`src/rtl/dmem_arbiter.sv`:
```
// dmem_arbiter
// Shares the single-port data memory between the CPU control path and the
// debug/program-loader port. Each grant runs a fixed three-state sequence:
// IDLE (arbitrate and latch), ACC (memory strobe), DONE (ack to the winner).
//
// state | meaning
// IDLE  | waiting; picks a winner among eligible requests and latches its access
// ACC   | mem_en high for one cycle with the latched address/data/we
// DONE  | winner's ack pulses; read data forwarded from mem_rdata
//
// Ports
//   clock, reset             rising-edge clock, synchronous active-low reset
//   cpu_req/we/addr/wdata    CPU request (sampled only at grant)
//   cpu_ack/rdata/stall      CPU completion pulse, read data, stall
//   dbg_req/we/addr/wdata    debug request (sampled only at grant)
//   dbg_ack/rdata            debug completion pulse, read data
//   dbg_lock                 1 = CPU never granted
//   mem_en/we/addr/wdata     memory access strobe and latched access
//   mem_rdata                registered memory read data (1 cycle after mem_en)
//   owner                    0 = CPU, 1 = DBG; owner of current/last grant
//   busy                     1 whenever not IDLE
module dmem_arbiter #(
    parameter int ADDR_W   = 4,
    parameter int DATA_W   = 8,
    parameter int PRIORITY = 0
) (
    input  logic              clock,
    input  logic              reset,
    input  logic              cpu_req,
    input  logic              cpu_we,
    input  logic [ADDR_W-1:0] cpu_addr,
    input  logic [DATA_W-1:0] cpu_wdata,
    output logic              cpu_ack,
    output logic [DATA_W-1:0] cpu_rdata,
    output logic              cpu_stall,
    input  logic              dbg_req,
    input  logic              dbg_we,
    input  logic [ADDR_W-1:0] dbg_addr,
    input  logic [DATA_W-1:0] dbg_wdata,
    output logic              dbg_ack,
    output logic [DATA_W-1:0] dbg_rdata,
    input  logic              dbg_lock,
    output logic              mem_en,
    output logic              mem_we,
    output logic [ADDR_W-1:0] mem_addr,
    output logic [DATA_W-1:0] mem_wdata,
    input  logic [DATA_W-1:0] mem_rdata,
    output logic              owner,
    output logic              busy
);

    typedef enum logic [1:0] {
        IDLE = 2'd0,
        ACC  = 2'd1,
        DONE = 2'd2
    } state_t;

    state_t            state;
    state_t            state_nxt;
    logic              we_q;
    logic [DATA_W-1:0] cpu_rdata_q;
    logic [DATA_W-1:0] dbg_rdata_q;
    logic              cpu_elig;
    logic              dbg_elig;
    logic              grant;
    logic              grant_dbg;

    always_ff @(posedge clock) begin
        if (!reset) begin
            state <= IDLE;
        end else begin
            state <= state_nxt;
        end
    end

    always_comb begin
        state_nxt = state;
        grant     = 1'b0;
        grant_dbg = 1'b0;
        cpu_elig  = cpu_req & ~dbg_lock;
        dbg_elig  = dbg_req;
        busy      = 1'b0;
        mem_en    = 1'b0;
        mem_we    = 1'b0;
        cpu_ack   = 1'b0;
        dbg_ack   = 1'b0;
        case (state)
            IDLE: begin
                if (cpu_elig | dbg_elig) begin
                    grant     = 1'b1;
                    state_nxt = ACC;
                    // Round-robin: on a tie the port that was not last owner wins.
                    if (PRIORITY == 0) begin
                        grant_dbg = dbg_elig & (~cpu_elig | ~owner);
                    end else begin
                        grant_dbg = dbg_elig & ~cpu_elig;
                    end
                end
            end
            ACC: begin
                busy      = 1'b1;
                mem_en    = 1'b1;
                mem_we    = we_q;
                state_nxt = DONE;
            end
            DONE: begin
                busy      = 1'b1;
                cpu_ack   = ~owner;
                dbg_ack   = owner;
                state_nxt = IDLE;
            end
            default: begin
                state_nxt = IDLE;
            end
        endcase
        // Read data is forwarded straight from the memory during the ack
        // cycle so it is valid while ack is high; the register holds it after.
        cpu_rdata = (cpu_ack & ~we_q) ? mem_rdata : cpu_rdata_q;
        dbg_rdata = (dbg_ack & ~we_q) ? mem_rdata : dbg_rdata_q;
        cpu_stall = cpu_req & ~cpu_ack;
    end

    always_ff @(posedge clock) begin
        if (!reset) begin
            owner       <= 1'b1;
            we_q        <= 1'b0;
            mem_addr    <= '0;
            mem_wdata   <= '0;
            cpu_rdata_q <= '0;
            dbg_rdata_q <= '0;
        end else begin
            if (grant) begin
                owner     <= grant_dbg;
                we_q      <= grant_dbg ? dbg_we    : cpu_we;
                mem_addr  <= grant_dbg ? dbg_addr  : cpu_addr;
                mem_wdata <= grant_dbg ? dbg_wdata : cpu_wdata;
            end
            if (cpu_ack & ~we_q) begin
                cpu_rdata_q <= mem_rdata;
            end
            if (dbg_ack & ~we_q) begin
                dbg_rdata_q <= mem_rdata;
            end
        end
    end

endmodule

```
`config.mk`:
```
export PLATFORM = ihp-sg13g2
export DESIGN_NAME = dmem_arbiter
export DESIGN_NICKNAME = d
export VERILOG_FILES = /design/src/rtl/dmem_arbiter.sv
export SDC_FILE = /design/constraint.sdc
export NUM_CORES = 1
export LEC_CHECK = 0
export BUFFER_PORTS_ARGS = -buffer_cell sg13g2_buf_2
export CORE_MARGIN = 18
export CORE_UTILIZATION = 45
export DETAILED_ROUTE_END_ITERATION = 10
export GPL_TIMING_DRIVEN = 0
export PLACE_DENSITY = 0.76
export SYNTH_ARGS = -nofsm -noshare
export SYNTH_HDL_FRONTEND = slang
export SYNTH_SLANG_ARGS = --single-unit
```
`constraint.sdc`:
```
create_clock -name clock -period 2 [get_ports clock]
set_clock_uncertainty 0.1 [all_clocks]
set_input_delay 0.6 -clock clock [delete_from_list [all_inputs] [get_ports clock]]
set_output_delay 0.6 -clock clock [all_outputs]
set_load 0.05 [all_outputs]
```
==> results.json, run 1 <==
{
  "endpoint": "cpu_rdata[3]",
  "cp_cell_sequence": "nand2b_2 > nor3_2 > buf_2 > mux2_2 > buf_2",
  "clockRootBuffer": "buf_4",
  "synthCells": 148,
  "die_w_um": 115,
  "clock.fmax_mhz": 529,
  "wl_per_cell_um": 23.6,
  "synth.distinct_cells": 20,
  "crit_family": "simple AND/OR/NAND/NOR gates",
  "worstPathMaxFanout": 5,
  "comb_power_share_pct": 16.7,
  "crit_start": "state[0]$_SDFFE_PN0P_",
  "cts_hold_buf": 0,
  "dp_slack_ns": 0.194,
  "fin_tns_setup_ns": 0,
  "taps": 0,
  "slowest_stage": "dfrbpq_1",
  "synth_area_leaders": "dfrbpq_1 (57%), mux2_2 (12%), a21oi_1 (8.8%)",
  "drt_wl_total_mm": 6.37,
  "ys.warnings.count": 1,
  "grt_overflow": 0,
  "nets": 311,
  "min_path_cells": 2,
  "reg2reg_to": "mem_wdata[6]$_SDFFE_PN0P_",
  "drt_pass1_iterations": 4,
  "rr_startpoint": "state[0]$_SDFFE_PN0P_",
  "grt_usage_pct": 7.06,
  "io_pins": 74,
  "cts_buffers": 9,
  "syn_area_um2": 2770,
  "setup_ws_ns": 0.109,
  "gp_congestion": 0.580,
  "seq_area_frac_synth_pct": 56.5,
  "cts_tree": "done",
  "yosysTopAreaCell": "dfrbpq_1",
  "relSlewSlack_pct": 90.6,
  "fillers": 322,
  "crit_path_end_kind": "primary output",
  "critPathKind": "flip-flop to primary output",
  "vias": 1337,
  "die_y_um": 115,
  "setup_viol": 0,
  "p_sw_uw": 313,
  "start_util_pct": 46.9,
  "cpMostUsedCell": "buf_2",
  "core_area_um2": 5910,
  "required_ns": 1.30,
  "multi_input_area_um2": 1130,
  "path_buf_inv": 2,
  "power_density_nw_per_um2": 379,
  "clkTransAtPathRegs_ns": 0.04,
  "ys.flop_type": "dfrbpq_1",
  "antenna_cells": 0,
  "grt_pass1_wl_mm": 9.58,
  "grt_antenna_before_repair": 0,
  "grt_pass1_vias": 1425,
  "top_layer_used": "Metal4",
  "drive_gt1_share_pct": 38.9,
  "timing.final.crit_period_ns": 1.89,
  "pwr-share-clk_pct": 20.4,
  "final_antenna_net_count": 0,
  "htreeDepth": 3,
  "drc": 0,
  "finalHoldViolCount": 0,
  "worstPathArrival_ns": 1.19,
  "synth_common_cells": "dfrbpq_1 (32), a21oi_1 (27), and2_1 (19), mux2_2 (16), nand2_1 (14)",
  "drv_cap": 0,
  "rsz0062_at_grt": "false",
  "regArea_um2": 1570,
  "netlist.area_leader.share_pct": 56.5,
  "min_path_type": "flip-flop to flip-flop",
  "swShare_pct": 21.2,
  "portBuffers": 72,
  "ys_ff_latch": 32,
  "dp_hpwl_mm": 5.20,
  "drv_fanout": 0,
  "synth.avg_cell_area_um2": 18.7,
  "slowest_delay_ns": 0.20,
  "die-area_um2": 13100,
  "post_drt_via_cell_ratio": 4.95,
  "drtIter0Drc": 57,
  "finalCritPeriodShare_pct": 94.6,
  "cp-start-kind": "flip-flop",
  "worst_pin_slew_ns": 0.236,
  "metal3_length_mm": 2.91,
  "cts.path.max_buffers": 2,
  "reg2reg_setup_slack_ns": 0.71,
  "leakage_uw": 0.146,
  "p_int_uw": 1160,
  "maxSlewViolCount": 0,
  "syn_to_final_growth_pct": 40.2,
  "metal4_length_um": 91,
  "wl_metal2_mm": 3.37,
  "peakVddDrop_mv": 5.76,
  "grt_max_degree": 9,
  "rr_worst_depth": 6,
  "status": "complete, no violations",
  "row_count": 20,
  "path_depth": 5,
  "clk_latency_ns": 0.22,
  "cts_sinks": 32,
  "seq_power_share_pct": 62.9,
  "synth_most_common_cell": "dfrbpq_1"
}
==> placed cells by master (no fill, tap or decap), types with 2 or more instances in the layout <==
cell type / n
nand2b_1: 2
nor3_2: 2
tiehi: 32
buf_1: 14
buf_8: 2
o21ai_1: 13
a21oi_1: 27
and2_1: 19
buf_4: 9
nand2_1: 14
dfrbpq_1: 32
inv_1: 2
nor2_1: 3
nor2b_1: 2
buf_2: 74
mux2_2: 16
nand3_1: 2
==> per-layer routing <==
layer	GRT usage, %	up-vias
Metal3	11.3	17
Metal1	-	749
Metal5	0	-
Metal4	0	0
Metal2	17.7	571
==> worst min-delay path, stage by stage, from the launching register on <==
cell,delay (ns)
dfrbpq_1,0.18
o21ai_1,0.09
a21oi_1,0.03
==> power by group through the flow <==
stage | clock network, uW | logic, uW | registers (uW)
after global routing | 338 | 266 | 929
after global placement | 0 | 234 | 935
final | 302 | 246 | 928
after detailed placement | 0 | 242 | 936
after floorplan | 0 | 110 | 978
after CTS | 312 | 246 | 927
==> worst min path at each step <==
stage / start / end / slack, ns
floorplan: we_q$_SDFFE_PN0P_ / we_q$_SDFFE_PN0P_ / 0.25
global placement: mem_addr[0]$_SDFFE_PN0P_ / mem_addr[0]$_SDFFE_PN0P_ / 0.22
detailed placement: mem_addr[1]$_SDFFE_PN0P_ / mem_addr[1]$_SDFFE_PN0P_ / 0.22
CTS: mem_addr[0]$_SDFFE_PN0P_ / mem_addr[0]$_SDFFE_PN0P_ / 0.24
global route: mem_addr[2]$_SDFFE_PN0P_ / mem_addr[2]$_SDFFE_PN0P_ / 0.25
finish: mem_addr[0]$_SDFFE_PN0P_ / mem_addr[0]$_SDFFE_PN0P_ / 0.23
==> state kept, by name, summed over array words and instances, names as in the netlist <==
signal / cells
owner: 1
we_q: 1
dbg_rdata_q: 8
mem_wdata: 8
cpu_rdata_q: 8
state: 2
mem_addr: 4
==> metrics by stage <==
step | util, % | total power [uW] | instances | hold slack (ns) | area (um2)
finish | 65.8 | 1470 | 270 | 0.232 | 3890
detailed placement | 62.6 | 1180 | 258 | 0.225 | 3700
global placement | 61.7 | 1170 | 251 | 0.218 | 3650
CTS | 65.8 | 1480 | 270 | 0.236 | 3890
floorplan | - | 1090 | 179 | 0.249 | 3000
global route | 65.8 | 1530 | 270 | 0.255 | 3890
==> area by class of cell <==
class / count / area share (%)
Timing Repair Buffer: 82 / 19.5
Inverter: 2 / 0.280
Sequential cell: 32 / 40.3
Tie cell: 32 / 5.97
Clock buffer: 9 / 3.36
Buffer: 8 / 1.54
Multi-Input combinational cell: 105 / 29.0
==> repair_timing <==
item,in CTS,in global routing
gates resized for setup,0,0
setup buffers,3,0
setup endpoints to repair,16,0
==> cells by family (layout without fill, tap and decap cells) <==
logic type      count (synthesis)  in the layout  share of synthesized area [%]
compound gates                 41             41                           13.5
buf+inv                        10            101                           2.55
flops                          32             32                           56.5
mux                            16             16                           11.5
other cells                     1             32                          0.262
simple gates                   48             48                           15.6
(Power assumes the default switching activity.)
==> run 2, diff against run 1 <==
--- a/config.mk
+++ b/config.mk
@@ -7,10 +7,9 @@
 export LEC_CHECK = 0
 export BUFFER_PORTS_ARGS = -buffer_cell sg13g2_buf_2
 export CORE_MARGIN = 18
-export CORE_UTILIZATION = 45
+export CORE_UTILIZATION = 29
 export DETAILED_ROUTE_END_ITERATION = 10
 export GPL_TIMING_DRIVEN = 0
-export PLACE_DENSITY = 0.76
 export SYNTH_ARGS = -nofsm -noshare
 export SYNTH_HDL_FRONTEND = slang
 export SYNTH_SLANG_ARGS = --single-unit
==> results.json, run 2 (synthesized netlist as in run 1, its figures left out) <==
{
  "io_pins": 74,
  "cts.path.max_buffers": 2,
  "cp-start-kind": "flip-flop",
  "finalCritPeriodShare_pct": 92.7,
  "p_int_uw": 1160,
  "portBuffers": 72,
  "drv_fanout": 0,
  "post_drt_via_cell_ratio": 4.96,
  "swShare_pct": 22.0,
  "row_count": 25,
  "nets": 310,
  "finalHoldViolCount": 0,
  "seq_power_share_pct": 62.1,
  "grt_antenna_before_repair": 0,
  "top_regs": "cpu_rdata_q (8), dbg_rdata_q (8), mem_wdata (8)",
  "drt_pass1_iterations": 4,
  "vias": 1333,
  "timing.final.crit_period_ns": 1.85,
  "final_cell_mix": "buf_2 (73), dfrbpq_1 (32), tiehi (32)",
  "path_buf_inv": 2,
  "final_antenna_net_count": 0,
  "grt_pass1_wl_mm": 10.0,
  "clkTransAtPathRegs_ns": 0.04,
  "die_y_um": 134,
  "critPathKind": "flip-flop to primary output",
  "clock.fmax_mhz": 540,
  "power_uw": 1490,
  "status": "complete, no violations",
  "start_util_pct": 30.1,
  "min_path_type": "flip-flop to flip-flop",
  "drive_gt1_share_pct": 38.7,
  "p_sw_uw": 328,
  "peakVddDrop_mv": 2.64,
  "cp_cell_sequence": "nand2b_2 > nor3_2 > buf_8 > mux2_2 > buf_2",
  "wl_per_cell_um": 24.9,
  "crit_path_end_kind": "primary output",
  "comb_power_share_pct": 16.5,
  "core_area_um2": 9210,
  "drtIter0Drc": 82,
  "design_area_um2": 3880,
  "grt_overflow": 0,
  "cts_sinks": 32,
  "cts_resized": 0,
  "die-area_um2": 17900,
  "gp_congestion": 0.491,
  "clockRootBuffer": "buf_4",
  "taps": 0,
  "fin_tns_setup_ns": 0,
  "power_density_nw_per_um2": 384,
  "drc": 0,
  "cts_tree": "done",
  "clk_latency_ns": 0.22,
  "htreeDepth": 3,
  "post_dp_cell_area_um2": 3700,
  "drt_wl_total_mm": 6.69,
  "worstPathMaxFanout": 8,
  "die_w_um": 134,
  "cts_buffers": 9,
  "dp_hpwl_mm": 5.45,
  "pwr-share-clk_pct": 21.3,
  "syn_to_final_growth_pct": 39.9,
  "fillers": 597,
  "crit_family": "simple AND/OR/NAND/NOR gates",
  "leakage_uw": 0.350,
  "grt_max_degree": 9,
  "antenna_cells": 0,
  "slowest_delay_ns": 0.19,
  "drv_cap": 0,
  "setup_viol": 0,
  "cts_hold_buf": 0,
  "maxSlewViolCount": 0,
  "slowest_stage": "dfrbpq_1",
  "worst_pin_slew_ns": 0.244,
  "final_common_cell": "buf_2",
  "rsz0062_at_grt": "false",
  "grt_pass1_vias": 1460,
  "required_ns": 1.30,
  "grt_usage_pct": 5.42,
  "worstPathArrival_ns": 1.15,
  "relSlewSlack_pct": 90.3
}
run 2: cell types whose count changed in the layout (fill, tap and decap cells not counted):
cell / delta
buf_2: -1
run 2: area by class of cell:
class,count,area [um2],area share (%)
plain buffers,8,59.9,1.54
clock buffers,9,131,3.37
inverters,2,10.9,0.281
multi-input cells,105,1130,29.1
flip-flops and latches,32,1570,40.4
tie cells,32,232,5.98
repair buffers,81,751,19.4
run 2: path summary, 6_finish.rpt:
kind                                  from                   endpoint  slack (ns)  depth (start not counted)
setup / recovery     state[0]$_SDFFE_PN0P_               cpu_rdata[3]        0.15                          5
hold / removal    mem_addr[1]$_SDFFE_PN0P_   mem_addr[1]$_SDFFE_PN0P_        0.24                          2
setup reg to reg     state[1]$_SDFFE_PN0P_  mem_wdata[4]$_SDFFE_PN0P_        0.69                          6
hold reg to reg   mem_addr[1]$_SDFFE_PN0P_   mem_addr[1]$_SDFFE_PN0P_        0.24                          2
run 2: timing repair:
item | in CTS | in global routing
endpoints found under the setup margin | 16 | 0
hold endpoints to repair | 0 | 0
setup buffers | 2 | 0
run 2: power by group through the flow:
stage          logic, uW  clock network [uW]  registers [uW]
5_1_grt              269                 359             928
4_1_cts              248                 329             926
3_5_place_dp         245                   0             936
3_3_place_gp         237                   0             935
6_report             246                 318             925
2_1_floorplan        110                   0             978
run 2: per-stage QoR:
step           util (%)  std cells  hold WS [ns]  setup slack (ns)
4_1_cts            42.1        269         0.240             0.135
5_1_grt            42.1        269         0.266            0.0533
6_report           42.1        269         0.237             0.146
3_3_place_gp       39.7        251         0.224             0.183
3_5_place_dp       40.2        258         0.224             0.168
2_1_floorplan         -        179         0.249             0.250
run 2: worst reg2reg max path: stages (launching register included):
cell	delay (ns)
dfrbpq_1	0.20
or2_2	0.14
a21oi_1	0.21
buf_2	0.16
buf_1	0.18
o21ai_1	0.09
a21oi_1	0.09
run 2: routing by layer:
| layer | wire, um | vias to the layer above | part of all wire (%) | track usage [%] |
|---|---|---|---|---|
| Metal5 | 0 | - | 0 | 0 |
| Metal4 | 160 | 0 | 2.4 | 0.397 |
| Metal3 | 2780 | 18 | 41 | 8.17 |
| Metal1 | - | 741 | - | - |
| Metal2 | 3760 | 574 | 56 | 13.8 |
==> run 3, diff against run 2 <==
--- a/config.mk
+++ b/config.mk
@@ -8,6 +8,7 @@
 export BUFFER_PORTS_ARGS = -buffer_cell sg13g2_buf_2
 export CORE_MARGIN = 18
 export CORE_UTILIZATION = 29
+export CTS_CLUSTER_SIZE = 7
 export DETAILED_ROUTE_END_ITERATION = 10
 export GPL_TIMING_DRIVEN = 0
 export SYNTH_ARGS = -nofsm -noshare
==> constraint.sdc (replaced) <==
create_clock -name clock -period 2.25 [get_ports clock]
set_clock_uncertainty 0.1 [all_clocks]
set_input_delay 0.675 -clock clock [delete_from_list [all_inputs] [get_ports clock]]
set_output_delay 0.675 -clock clock [all_outputs]
set_load 0.05 [all_outputs]
==> results.json, run 3 (synthesized netlist as in run 1, its figures left out) <==
{
  "final_cell_mix": "buf_2 (73), dfrbpq_1 (32), tiehi (32)",
  "fillers": 598,
  "nets": 309,
  "final_antenna_net_count": 0,
  "drtIter0Drc": 67,
  "setup_viol": 0,
  "holdWs_ns": 0.237,
  "syn_to_final_growth_pct": 39.0,
  "taps": 0,
  "pwr-share-clk_pct": 21.3,
  "grt_antenna_before_repair": 0,
  "p_sw_uw": 290,
  "row_count": 25,
  "clkTransAtPathRegs_ns": 0.04,
  "top_regs": "cpu_rdata_q (8), dbg_rdata_q (8), mem_wdata (8)",
  "drt_pass1_iterations": 4,
  "clk_latency_ns": 0.22,
  "fin_tns_setup_ns": 0,
  "comb_power_share_pct": 16.5,
  "worstPathArrival_ns": 1.33,
  "cp-start-kind": "flip-flop",
  "final_common_cell": "buf_2",
  "p_int_uw": 1030,
  "drc": 0,
  "min_path_type": "flip-flop to flip-flop",
  "worstPathMaxFanout": 8,
  "clockRootBuffer": "buf_4",
  "multi_input_area_um2": 1130,
  "regArea_um2": 1570,
  "power_uw": 1320,
  "finalCritPeriodShare_pct": 93.7,
  "gp_congestion": 0.491,
  "grt_overflow": 0,
  "status": "complete, no violations",
  "swShare_pct": 21.9,
  "vias": 1314,
  "drv_cap": 0,
  "finalHoldViolCount": 0,
  "cts_tree": "done",
  "die_w_um": 134,
  "grt_pass1_vias": 1447,
  "power_density_nw_per_um2": 343,
  "drv_fanout": 0,
  "critPathKind": "flip-flop to primary output",
  "post_drt_via_cell_ratio": 4.90,
  "timing.final.crit_period_ns": 2.11,
  "grt_pass1_wl_mm": 10.0,
  "drt_wl_total_mm": 6.72,
  "maxSlewViolCount": 0,
  "leakage_uw": 0.351,
  "peakVddDrop_mv": 2.35,
  "htreeDepth": 3,
  "portBuffers": 72,
  "cts_hold_buf": 0,
  "wl_per_cell_um": 25.1,
  "start_util_pct": 30.1,
  "cts_sinks": 32,
  "relSlewSlack_pct": 83.5,
  "antenna_cells": 0,
  "die-area_um2": 17900,
  "seq_power_share_pct": 62.2,
  "cts_buffers": 9,
  "dp_hpwl_mm": 5.45,
  "clock.fmax_mhz": 474,
  "required_ns": 1.47,
  "drive_gt1_share_pct": 38.4,
  "die_y_um": 134,
  "grt_max_degree": 9,
  "rsz0062_at_grt": "false",
  "worst_pin_slew_ns": 0.415,
  "grt_usage_pct": 5.42,
  "crit_path_end_kind": "primary output",
  "io_pins": 74,
  "cts.path.max_buffers": 2,
  "core_area_um2": 9210,
  "reg2reg_setup_slack_ns": 0.94
}
==> run 3: critical path, cell delays in order (launching register included) <==
cell	delay [ns]
dfrbpq_1	0.19
nand2b_2	0.15
nor3_2	0.35
mux2_2	0.27
buf_2	0.15
==> run 3: final timing paths <==
check,from,end,cells after the start
max,state[0]$_SDFFE_PN0P_,cpu_rdata[3],4
min,mem_addr[3]$_SDFFE_PN0P_,mem_addr[3]$_SDFFE_PN0P_,2
max reg2reg,state[1]$_SDFFE_PN0P_,mem_wdata[4]$_SDFFE_PN0P_,6
min reg2reg,mem_addr[3]$_SDFFE_PN0P_,mem_addr[3]$_SDFFE_PN0P_,2
==> run 3: per-layer routing <==
metal | track usage, % | vias up | routed length [um]
Metal1 | - | 738 | -
Metal2 | 13.7 | 554 | 3750
Metal3 | 8.29 | 22 | 2770
Metal4 | 0.397 | 0 | 194
Metal5 | 0 | - | 0
==> run 3: power groups by stage <==
stage / Combinational [uW] / Clock, uW / Sequential [uW]
floorplan: 98.0 / 0 / 869
global placement: 211 / 0 / 831
detailed placement: 218 / 0 / 832
CTS: 219 / 293 / 823
global route: 238 / 319 / 825
finish: 218 / 281 / 823
==> run 3: area by class of cell <==
| type | count | area share [%] |
|---|---|---|
| Clock buffer | 9 | 3.39 |
| Timing Repair Buffer | 80 | 18.9 |
| Sequential cell | 32 | 40.6 |
| Inverter | 2 | 0.282 |
| Tie cell | 32 | 6.02 |
| Buffer | 8 | 1.55 |
| Multi-Input combinational cell | 105 | 29.3 |
==> run 3: through the flow <==
stage	instances	utilization [%]	worst slack, ns	instance area (um2)
CTS	267	41.6	0.0888	3830
finish	268	41.9	0.141	3860
global route	268	41.9	0.0390	3860
global placement	251	39.7	0.358	3650
floorplan	179	-	0.425	3000
detailed placement	258	40.2	0.343	3700
==> run 3: timing repair <==
| action | 4_1_cts | 5_1_grt |
|---|---|---|
| endpoints found under the setup margin | 0 | 8 |
| setup buffers | 0 | 1 |
| gates resized for setup | 0 | 0 |
